==> config.mk <==
export PLATFORM = ihp-sg13g2
export DESIGN_NAME = var_delay_line
export DESIGN_NICKNAME = d
export VERILOG_FILES = /design/src/rtl/var_delay_line.sv
export SDC_FILE = /design/constraint.sdc
export NUM_CORES = 1
export LEC_CHECK = 0
export BUFFER_PORTS_ARGS = -buffer_cell sg13g2_buf_4
export CORE_MARGIN = 24
export CORE_UTILIZATION = 60
export CTS_CLUSTER_SIZE = 8
export DETAILED_ROUTE_END_ITERATION = 16
export GPL_TIMING_DRIVEN = 0
export PLACE_DENSITY = 0.8
export SLEW_MARGIN = 20
export SYNTH_ARGS = -nofsm -noshare
export SYNTH_HDL_FRONTEND = slang
export SYNTH_SLANG_ARGS = --single-unit
==> constraint.sdc <==
create_clock -name clk_i -period 1.5 [get_ports clk_i]
set_input_delay 0.225 -clock clk_i [delete_from_list [all_inputs] [get_ports clk_i]]
set_output_delay 0.225 -clock clk_i [all_outputs]
set_load 0.03 [all_outputs]
==> src/rtl/var_delay_line.sv <==
// var_delay_line: multi-channel delay line with a runtime-selectable tap.
// All channels share one clock enable and one delay select, so they stay
// mutually aligned. A saturating fill counter reports when the selected tap
// holds only data shifted in since the last reset or flush.
module var_delay_line #(
    parameter int unsigned WIDTH      = 8,
    parameter int unsigned CHANNELS   = 3,
    parameter int unsigned MAX_DELAYS = 16,
    parameter int unsigned DLYW       = $clog2(MAX_DELAYS + 1)
) (
    input  logic                      clk_i,
    input  logic                      rst_ni,
    input  logic                      cen_i,
    input  logic                      flush_i,
    input  logic [DLYW-1:0]           dly_i,
    input  logic                      vld_i,
    input  logic [CHANNELS*WIDTH-1:0] d_i,
    output logic                      vld_o,
    output logic [CHANNELS*WIDTH-1:0] d_o,
    output logic                      primed_o
);

    localparam int unsigned DW = CHANNELS * WIDTH;
    // Each stage carries the data word with its valid bit in the MSB.
    localparam int unsigned SW = DW + 1;
    localparam logic [DLYW-1:0] MAX_DLY = DLYW'(MAX_DELAYS);

    logic [SW-1:0]   stage_q [MAX_DELAYS];
    logic [SW-1:0]   stage_d [MAX_DELAYS];
    logic [DLYW-1:0] fill_q;
    logic [DLYW-1:0] fill_d;
    logic [DLYW-1:0] dly_eff;
    logic [SW-1:0]   tap;

    // Requests beyond the physical depth behave as the deepest tap.
    assign dly_eff = (dly_i > MAX_DLY) ? MAX_DLY : dly_i;

    // Next-state of the shift stages and fill counter; flush beats enable.
    always_comb begin
        // NOTE: every combinational output gets a default first so that no
        // path leaves it unassigned, which would infer a latch.
        for (int k = 0; k < MAX_DELAYS; k++) begin
            stage_d[k] = stage_q[k];
        end
        fill_d = fill_q;

        if (flush_i) begin
            for (int k = 0; k < MAX_DELAYS; k++) begin
                stage_d[k] = '0;
            end
            fill_d = '0;
        end else if (cen_i) begin
            stage_d[0] = {vld_i, d_i};
            for (int k = 1; k < MAX_DELAYS; k++) begin
                stage_d[k] = stage_q[k-1];
            end
            if (fill_q != MAX_DLY) begin
                fill_d = fill_q + 1'b1;
            end
        end
    end

    // State registers: stages and fill counter, cleared asynchronously.
    always_ff @(posedge clk_i or negedge rst_ni) begin
        // NOTE: the stage array is reset, unlike a typical RAM, because the
        // outputs must read zero immediately while reset is held. Sequential
        // state uses non-blocking assignments so every flop samples the
        // pre-edge values of its neighbours.
        if (!rst_ni) begin
            for (int k = 0; k < MAX_DELAYS; k++) begin
                stage_q[k] <= '0;
            end
            fill_q <= '0;
        end else begin
            for (int k = 0; k < MAX_DELAYS; k++) begin
                stage_q[k] <= stage_d[k];
            end
            fill_q <= fill_d;
        end
    end

    // Output tap select: zero delay bypasses, otherwise read stage[dly_eff-1].
    always_comb begin
        tap = {vld_i, d_i};
        for (int k = 0; k < MAX_DELAYS; k++) begin
            if (dly_eff == DLYW'(k + 1)) begin
                tap = stage_q[k];
            end
        end
    end

    assign d_o      = tap[DW-1:0];
    assign vld_o    = tap[DW];
    assign primed_o = (fill_q >= dly_eff);

endmodule

Yosys cells after proc, flatten, opt, wreduce, memory -nomap -nowiden --
Cells that the tools add are included.
Operators by class: mux-type cells 22, reductions and logical operators 3, order comparisons 2, $add $sub $neg 1, equal/unequal tests 17
Operators by type and width (count):
- 400-bit two-way mux | 2
- 25-bit two-way mux | 16
- 5-bit by 4-bit == test with 1-bit output (second input constant) | 8
- 5-bit by 3-bit == test with 1-bit output (second input constant) | 4
- 5-bit two-way mux | 4
- 5-bit by 2-bit == test with 1-bit output (second input constant) | 2
- 5-bit by 1-bit adder with 5-bit output (second input constant) | 1
- 5-bit by 1-bit == test with 1-bit output (second input constant) | 1
- 5-bit == test (second input constant) | 1
- 5-bit >= comparator | 1
- 5-bit greater-than comparator (second input constant) | 1
- 5-bit != test (second input constant) | 1
- 2-bit nonzero test | 2
- 2-bit AND reduction | 1
Word-level totals: input bits 34, logic and storage cells 62, bits in registers 405, output and inout port bits 26

Longest topological paths before layout --
Gate-level depths: netlist (run 1).
depth after elaboration 19, gate-level depth with buffers 11, depth with buffers taken out 6

Least setup slack after synthesis (run 1) --
No wires, ideal clock.
kind input -> output, from in dly_i[0], to out d_o[10], stages 10, data arrival time 1.196 ns, buffers on the path 4, required time 1.275 ns, path slack 0.079 ns, cell sequence buf_8 > and2_1 > buf_4 > and3_2 > buf_8 > buf_16 > a22oi_1 > a22oi_1 > nor4_1 > a21o_1
On the way: cells in the longest elaborated chain, start to end 19, elaborated cells between the ends (all ways) 34, classes of those cells order compare (1); eq/ne (16); mux (17)
RTL lines:
- start: declaration | line 15 | input logic [DLYW-1:0] dly_i,
- 5-bit greater-than comparator | line 36 | assign dly_eff = (dly_i > MAX_DLY) ? MAX_DLY : dly_i;
- 5-bit two-way mux (*) | line 36
- 5-bit by 1-bit == test with 1-bit output | line 86 | if (dly_eff == DLYW'(k + 1)) begin
- 25-bit two-way mux (15 in series) | line 86
- 25-bit two-way mux (*) | line 86
- end: declaration | line 19 | output logic [CHANNELS*WIDTH-1:0] d_o,
Mark *: on every way between the ends. The rest lies on a longest branch, timed or not.

Final worst setup path (run 1) --
from in dly_i[1], to out d_o[13]
The elaborated chain is that of the path after synthesis.

==> results of run 1 <==
## how the worst max path moves through the flow
| stage | from | endpoint | slack (ps) | cells after the start |
|---|---|---|---|---|
| after floorplan | dly_i[0] | d_o[10] | 80 | 10 |
| after global placement | rst_ni | stage_q[384]$_DFFE_PN0P_ | -1600 | 1 |
| after detailed placement | dly_i[3] | d_o[19] | -1170 | 16 |
| after CTS | dly_i[0] | d_o[7] | -460 | 14 |
| after global routing | dly_i[2] | d_o[7] | -560 | 13 |
| final | dly_i[1] | d_o[13] | -500 | 14 |
## synthesized netlist by cell type
cell      number
or4_1          1
inv_1         54
buf_8         27
buf_1        154
inv_4          1
buf_2         85
dfrbpq_1     405
nor2b_2        1
nand2_2        1
nor2_1        83
nand2b_2       1
xor2_1         1
and3_2         1
a21o_1        25
nor4_2         1
nor2_2         2
or2_1         26
nor2b_1        6
nand2b_1     201
nor3_2         1
buf_4         22
nand3_1      100
buf_16         6
nand3b_1      26
and2_2         1
nor3_1        27
nand4_1       25
nand2_1      786
a221oi_1       1
and2_1         5
or3_1          1
a22oi_1      101
nor4_1        26
o21ai_1      227
xnor2_1        3
and3_1         1
a21oi_1      453
## placed cells by master (no fill, tap or decap), types with 2 or more instances in the layout
cell type | synthesis | final
nand2b_2 | 1 | 4
buf_8 | 27 | 84
nor2_2 | 2 | 17
a22oi_1 | 101 | 101
buf_4 | 22 | 75
nor3_1 | 27 | 24
or2_1 | 26 | 26
inv_1 | 54 | 54
a21oi_1 | 453 | 436
a21o_1 | 25 | 16
and2_2 | 1 | 2
dfrbpq_1 | 405 | 405
nor2_1 | 83 | 68
nor2b_1 | 6 | 2
and2_1 | 5 | 4
a21oi_2 | 0 | 17
a21o_2 | 0 | 9
buf_16 | 6 | 83
buf_2 | 85 | 130
nor4_1 | 26 | 13
nand3b_1 | 26 | 26
nand4_1 | 25 | 25
buf_1 | 154 | 416
nor3_2 | 1 | 4
nor4_2 | 1 | 14
nand2b_1 | 201 | 198
nand2_1 | 786 | 786
o21ai_1 | 227 | 227
nand3_1 | 100 | 100
nor2b_2 | 1 | 5
xnor2_1 | 3 | 3
## layout make-up
type | instances | share of cell area [%]
Sequential cell | 405 | 39.8
Multi-Input combinational cell | 2134 | 37.5
Timing Repair Buffer | 434 | 9.74
Buffer | 288 | 6.82
Clock buffer | 66 | 5.57
Inverter | 55 | 0.611
## metal layers
metal	vias to the layer above	GRT usage, %	part of all wire [%]
Metal1	11000	-	-
Metal2	11400	35.4	41
Metal3	1741	25.3	44
Metal4	116	3.86	13
Metal5	-	0.214	0.98
## stage by stage
stage / hold slack (ps) / power (mW) / TNS (ps) / setup slack (ps) / instances
3_5_place_dp: 290 / 16.9 / -124830 / -1170 / 3249
2_1_floorplan: 276 / 15.9 / 0 / 78.7 / 2888
5_1_grt: 0.620 / 26.7 / -12390 / -557 / 3382
3_3_place_gp: 285 / 16.7 / -564530 / -1600 / 2941
6_report: 53.0 / 26.3 / -11260 / -502 / 3382
4_1_cts: 11.5 / 26.0 / -10460 / -458 / 3359
## what timing repair did
action | 4_1_cts | 5_1_grt
endpoints found under the setup margin | 73 | 115
gates cloned | 0 | 0
pin swaps | 120 | 80
setup buffers | 47 | 27
gates resized for setup | 213 | 89
## power groups by stage
stage / Clock [mW] / Combinational (mW) / Sequential (mW)
final: 9.10 / 2.42 / 14.8
after detailed placement: 0 / 2.01 / 14.9
after CTS: 9.03 / 2.26 / 14.8
after floorplan: 0 / 1.05 / 14.9
after global routing: 9.40 / 2.54 / 14.8
after global placement: 0 / 1.76 / 15.0
## critical path, stage by stage
cell and delay, ps:
buf_16 70, buf_16 80, buf_16 70, nor2b_2 80, o21ai_1 180, buf_4 190, buf_8 90, buf_16 70
buf_1 60, nand2b_1 60, nand3_1 140, nand4_1 180, a21o_1 180, buf_8 100
## registers in the layout, summed over array words and instances, names as in the netlist
name,flops
fill_q,5
stage_q,400
## cell families (layout without fill, tap and decap cells)
family | after synthesis | after routing
compound gates | 807 | 807
xor+xnor | 4 | 4
buf+inv | 349 | 843
flops | 405 | 405
simple gates | 1323 | 1323
==> results.py, run 1 <==
metrics = {
    "outcome": {
        "outcome": "finished with violations",
        "violations": "setup timing",
    },
    "die": {
        "die_x_um": 311,
        "rows": 68,
        "tap_cells": 0,
        "fp.dieH_um": 311,
        "dieArea_um2": 96900,
        "start_util_pct": 61.5,
        "core_um2": 67600,
        "ios": 60,
    },
    "routing": {
        "metal4_length_um": 16300,
        "num_vias": 24200,
        "antenna_left": 0,
        "drtIter0Drc": 2493,
        "drt_wl_total_um": 122000,
        "drc": 0,
        "route.metal3.wl_um": 53800,
        "wl_metal2_um": 50200,
        "wl_per_cell_um": 35.9,
        "dr.pass1.iters": 6,
        "viasPerCell": 7.17,
    },
    "critical_path": {
        "end_kind": "primary output",
        "crit_fanout": 8,
        "cp.required_ps": 1270,
        "r2r_end": "fill_q[4]$_DFFE_PN0P_",
        "critPathLaunchType": "primary input",
        "reg2reg_from": "fill_q[1]$_DFFE_PN0P_",
        "critPathKind": "in -> out",
        "critPathArrivalTime_ps": 1780,
        "rrSetupSlack_ps": 580,
        "reg2regPathDepth": 6,
    },
    "synthesis": {
        "ys_seq_area_share_pct": 47.7,
        "synth-xor-area-share_pct": 0.140,
        "synthDistinctLibCells": 37,
        "synthMuxAreaShare_pct": 0,
        "netlist.area_leader.share_pct": 47.7,
        "synthTopCellsByArea": "dfrbpq_1 (48%), nand2_1 (14%), a21oi_1 (9.9%)",
        "yosysTopAreaCell": "dfrbpq_1",
        "syn_nets": 2922,
        "synth-compound-area-share_pct": 18.3,
        "avgSynthCellArea_um2": 14.4,
        "mappedNetlistArea_um2": 41600,
        "synth_comb_area_leader": "simple AND/OR/NAND/NOR gates",
        "ys.warnings.count": 1,
        "synthSimpleGateAreaFrac_pct": 25.6,
        "ys_seq_elements": 405,
        "syn_inst": 2888,
    },
    "cells_and_area": {
        "multiInputGateArea_um2": 18700,
        "fillers": 2941,
        "drive_gt1_share_pct": 13.2,
        "fin_area_um2": 49900,
        "antenna_cells": 0,
        "area_growth_syn_to_layout_pct": 19.9,
        "register_area_um2": 19800,
        "layout.nets": 3412,
        "final_util_pct": 73.7,
    },
    "clock_tree": {
        "cts_sinks": 405,
        "clkTransAtPathRegs_ps": 30,
        "cts_tree": "done",
        "clockBufferDepth": 3,
        "htree_levels": 3,
        "clock_latency_ps": 350,
        "hold_buffers": 0,
        "cts-root-buf": "buf_8",
        "cts_made_buffers": 60,
    },
    "power": {
        "intPower_mw": 21.5,
        "combPwrFrac_pct": 9.2,
        "sequentialPowerShare_pct": 56.2,
        "ir_drop_mv": 26.6,
        "switching_share_pct": 18.1,
        "power_leakage_nw": 1470,
        "p_switching_mw": 4.74,
        "pwr-share-clk_pct": 34.6,
        "power.density_nw_per_um2": 527,
    },
    "timing": {
        "post-route-period-util_pct": 133,
        "hold_violations": 0,
        "drv_fanout": 0,
        "skew_ps": 11.0,
        "fmax_mhz": 499,
        "finalSetupViolCount": 26,
        "slew_viol_final": 0,
        "rsz0062_at_grt": "true",
        "layout_min_cycle_time_ps": 2000,
        "tightest_slew_ps": 429,
        "slew_headroom_pct": 82.9,
        "setup_slack_ps": -502,
    },
    "grt": {
        "grt-ovfl-total": 0,
        "grt_pass1_vias": 22900,
        "grt_antenna_before_repair": 0,
        "gr-usage-all-layers_pct": 15.9,
        "grt_first_pass_wirelength_um": 176000,
        "grt_max_degree": 9,
    },
    "placed_design": {
        "dpl_cell_area_um2": 44600,
        "dp_hpwl_um": 96800,
        "io_buffers": 53,
        "gp_congestion": 0.586,
    },
    "min_path": {
        "min_path_cells": 3,
        "hold_path.class": "in -> reg",
        "hold_path_end": "stage_q[382]$_DFFE_PN0P_",
        "holdCritStartpoint": "d_i[7]",
    },
    "job": {
        "cap_violations": 0,
    },
}
No activity file was read; power rests on OpenSTA's default activity.
==> inputs of run 2 (changes only) <==
ABC_AREA = 1   (was not set)
==> run 2 against run 1 <==
  * The flow still finishes with violations (setup timing)
  * Non-clock buffer count shrank 112
  * Maximum frequency shrank 14%
  * Sequential power is essentially flat
  * Clock skew shrank 0.93 ps
  * Area after synthesis shrank 1.7%
  * Count of clock-buffer cells in the layout is the same
  * Global-route usage shrank 2.6 points
  * Core utilization shrank 2.6 points
  * Wire length shrank 19%
  * Synthesized cell count shrank 10%
  * Critical endpoint is now d_o[15]
==> results.py, run 2 <==
metrics = {
    "routing": {
        "metal4_length_um": 7800,
        "drtIter0Drc": 1786,
        "route.metal3.wl_um": 41000,
        "wl_metal2_um": 49200,
        "drt_wl_total_um": 98000,
        "dr.pass1.iters": 5,
        "viasPerCell": 6.83,
        "wl_per_cell_um": 32.3,
        "antenna_left": 0,
        "num_vias": 20700,
        "drc": 0,
    },
    "timing": {
        "rsz0062_at_grt": "true",
        "hold_violations": 0,
        "layout_min_cycle_time_ps": 2320,
        "finalSetupViolCount": 26,
        "slew_headroom_pct": 87.0,
        "slew_viol_final": 0,
        "tightest_slew_ps": 325,
        "drv_fanout": 0,
        "skew_ps": 10.0,
        "fmax_mhz": 431,
        "setup_slack_ps": -821,
        "final.setup.tns_ps": -19590,
        "post-route-period-util_pct": 155,
    },
    "critical_path": {
        "critPathArrivalTime_ps": 2100,
        "path_buf_inv": 7,
        "crit_slowest_cell": "o21ai_1",
        "startpoint": "dly_i[2]",
        "cp.required_ps": 1270,
        "crit_fanout": 7,
        "end_kind": "primary output",
        "r2r_end": "fill_q[4]$_DFFE_PN0P_",
        "max_stage_delay_ps": 150,
        "rrSetupSlack_ps": 210,
        "path_depth": 27,
        "critPathKind": "in -> out",
        "reg2reg_from": "fill_q[2]$_DFFE_PN0P_",
        "critPathTopFamily": "simple AND/OR/NAND/NOR gates",
        "reg2regPathDepth": 10,
        "critPathMostFrequentCell": "nand2_2",
        "critPathCapture": "d_o[15]",
        "critPathLaunchType": "primary input",
    },
    "synthesis": {
        "synth_commonest_cells": "dfrbpq_1 (405), nand2_2 (385), a21oi_1 (305)",
        "ys.warnings.count": 1,
        "syn_inst": 2590,
        "ys_seq_elements": 405,
        "yosysTopAreaCell": "dfrbpq_1",
        "ys_seq_area_share_pct": 48.5,
        "synth_most_common_cell": "dfrbpq_1",
        "syn_nets": 2624,
        "synthFlopType": "dfrbpq_1",
        "mappedNetlistArea_um2": 40900,
        "synthTopCellsByArea": "dfrbpq_1 (49%), nand2_2 (10%), a21oi_1 (6.8%)",
        "netlist.area_leader.share_pct": 48.5,
        "avgSynthCellArea_um2": 15.8,
        "synthDistinctLibCells": 28,
    },
    "cells_and_area": {
        "drive_gt1_share_pct": 23.5,
        "reg_top3": "stage_q (400), fill_q (5)",
        "fin_area_um2": 47700,
        "mostFrequentLayoutCells": "nand2_2 (405), dfrbpq_1 (405), buf_1 (395)",
        "layout.nets": 3063,
        "largest-register": "stage_q",
        "antenna_cells": 0,
        "largest_reg_flops": 400,
        "fillers": 2942,
        "area_growth_syn_to_layout_pct": 16.6,
    },
    "clock_tree": {
        "htree_levels": 3,
        "clkTransAtPathRegs_ps": 30,
        "cts_tree": "done",
        "cts_sinks": 405,
        "clockBufferDepth": 3,
        "cts-root-buf": "buf_8",
        "cts_made_buffers": 60,
        "clock_latency_ps": 360,
    },
    "die": {
        "start_util_pct": 61.0,
        "die_x_um": 309,
        "ios": 60,
        "dieArea_um2": 95500,
        "fp.dieH_um": 309,
        "tap_cells": 0,
        "core_um2": 67000,
        "rows": 68,
    },
    "power": {
        "power.density_nw_per_um2": 550,
        "power_leakage_nw": 1600,
        "ir_drop_mv": 17.8,
    },
    "grt": {
        "grt_first_pass_wirelength_um": 147000,
        "gr-usage-all-layers_pct": 13.3,
        "grt_pass1_vias": 20500,
        "grt_max_degree": 11,
        "grt-ovfl-total": 0,
        "grt_antenna_before_repair": 0,
    },
    "placed_design": {
        "io_buffers": 57,
        "dp_hpwl_um": 76500,
        "dpl_cell_area_um2": 43800,
        "gp_congestion": 0.504,
    },
    "min_path": {
        "hold_path.class": "in -> reg",
    },
    "outcome": {
        "outcome": "finished with violations",
        "violations": "setup timing",
    },
    "job": {
        "cap_violations": 0,
    },
}
-- run 2: changes by cell type after synthesis, moves of 35 or more --
cell	delta
buf_8	+35
a22oi_1	-99
a21oi_1	-148
a21o_1	+125
nand3_1	+180
buf_2	-74
nand2_2	+384
nor3_1	+125
nor2_1	-69
nand2_1	-660
nand2b_1	-201
inv_1	+188
-- run 2: power by group --
group	internal, mW	switching (mW)	total, mW
clock	5.87	3.24	9.11
combinational	0.819	1.54	2.36
sequential	14.7	0.0371	14.8
-- run 2: kinds of logic (layout without fill, tap and decap cells) --
family | count (synthesis) | after routing | share of synthesized area [%]
flip-flops | 405 | 405 | 48.5
buffers and inverters | 480 | 923 | 10.8
AO/OA/AOI/OAI | 736 | 736 | 18.0
AND/OR/NAND/NOR | 969 | 969 | 22.7
-- run 2: worst min path at each step --
stage                        startpoint                        to  cells past startpoint
3_3_place_gp   stage_q[321]$_DFFE_PN0P_  stage_q[321]$_DFFE_PN0P_                      2
6_report                         d_i[4]  stage_q[379]$_DFFE_PN0P_                      3
4_1_cts                         d_i[13]  stage_q[388]$_DFFE_PN0P_                      3
3_5_place_dp   stage_q[320]$_DFFE_PN0P_  stage_q[320]$_DFFE_PN0P_                      2
5_1_grt                          d_i[6]  stage_q[381]$_DFFE_PN0P_                      3
2_1_floorplan  stage_q[318]$_DFFE_PN0P_  stage_q[318]$_DFFE_PN0P_                      2
-- run 2: repair_timing --
action | 4_1_cts | 5_1_grt
gates resized for setup | 77 | 54
hold buffers | 0 | 2
pin swaps | 8 | 13
setup buffers | 31 | 9
hold endpoints to repair | 0 | 2
endpoints found under the setup margin | 156 | 111
-- run 2: worst reg2reg max path, stage by stage (launching register included) --
cell,delay (ps)
dfrbpq_1,170
buf_1,120
nor4_1,80
nand3_1,60
nand3_1,160
nor2_1,120
inv_1,60
nor2_1,120
inv_1,70
o21ai_1,130
o21ai_1,80
-- run 2: metrics by stage --
stage	utilization, %	hold WS [ps]	cells	power [mW]	setup slack (ps)
2_1_floorplan	-	268	2590	16.1	-214
3_3_place_gp	62.4	283	2647	16.9	-1520
3_5_place_dp	65.4	281	2929	17.1	-1390
4_1_cts	70.6	3.15	3024	26.1	-858
5_1_grt	71.2	0.311	3033	26.7	-934
6_report	71.2	44.8	3033	26.2	-821
-- run 2: area by class of cell --
class	instances	area [µm²]	area share, %
flip-flops and latches	405	19800	41.6
multi-input cells	1705	16700	35.1
repair buffers	377	3810	8.00
plain buffers	233	3150	6.60
clock buffers	66	2780	5.82
inverters	247	1380	2.89
-- run 2: metal layers --
metal,vias up,global-route usage (%),share of wire [%]
Metal4,8,1.16,8.0
Metal2,9707,33.5,50
Metal1,9890,-,-
Metal3,1096,19.8,42
Metal5,-,0,0.043
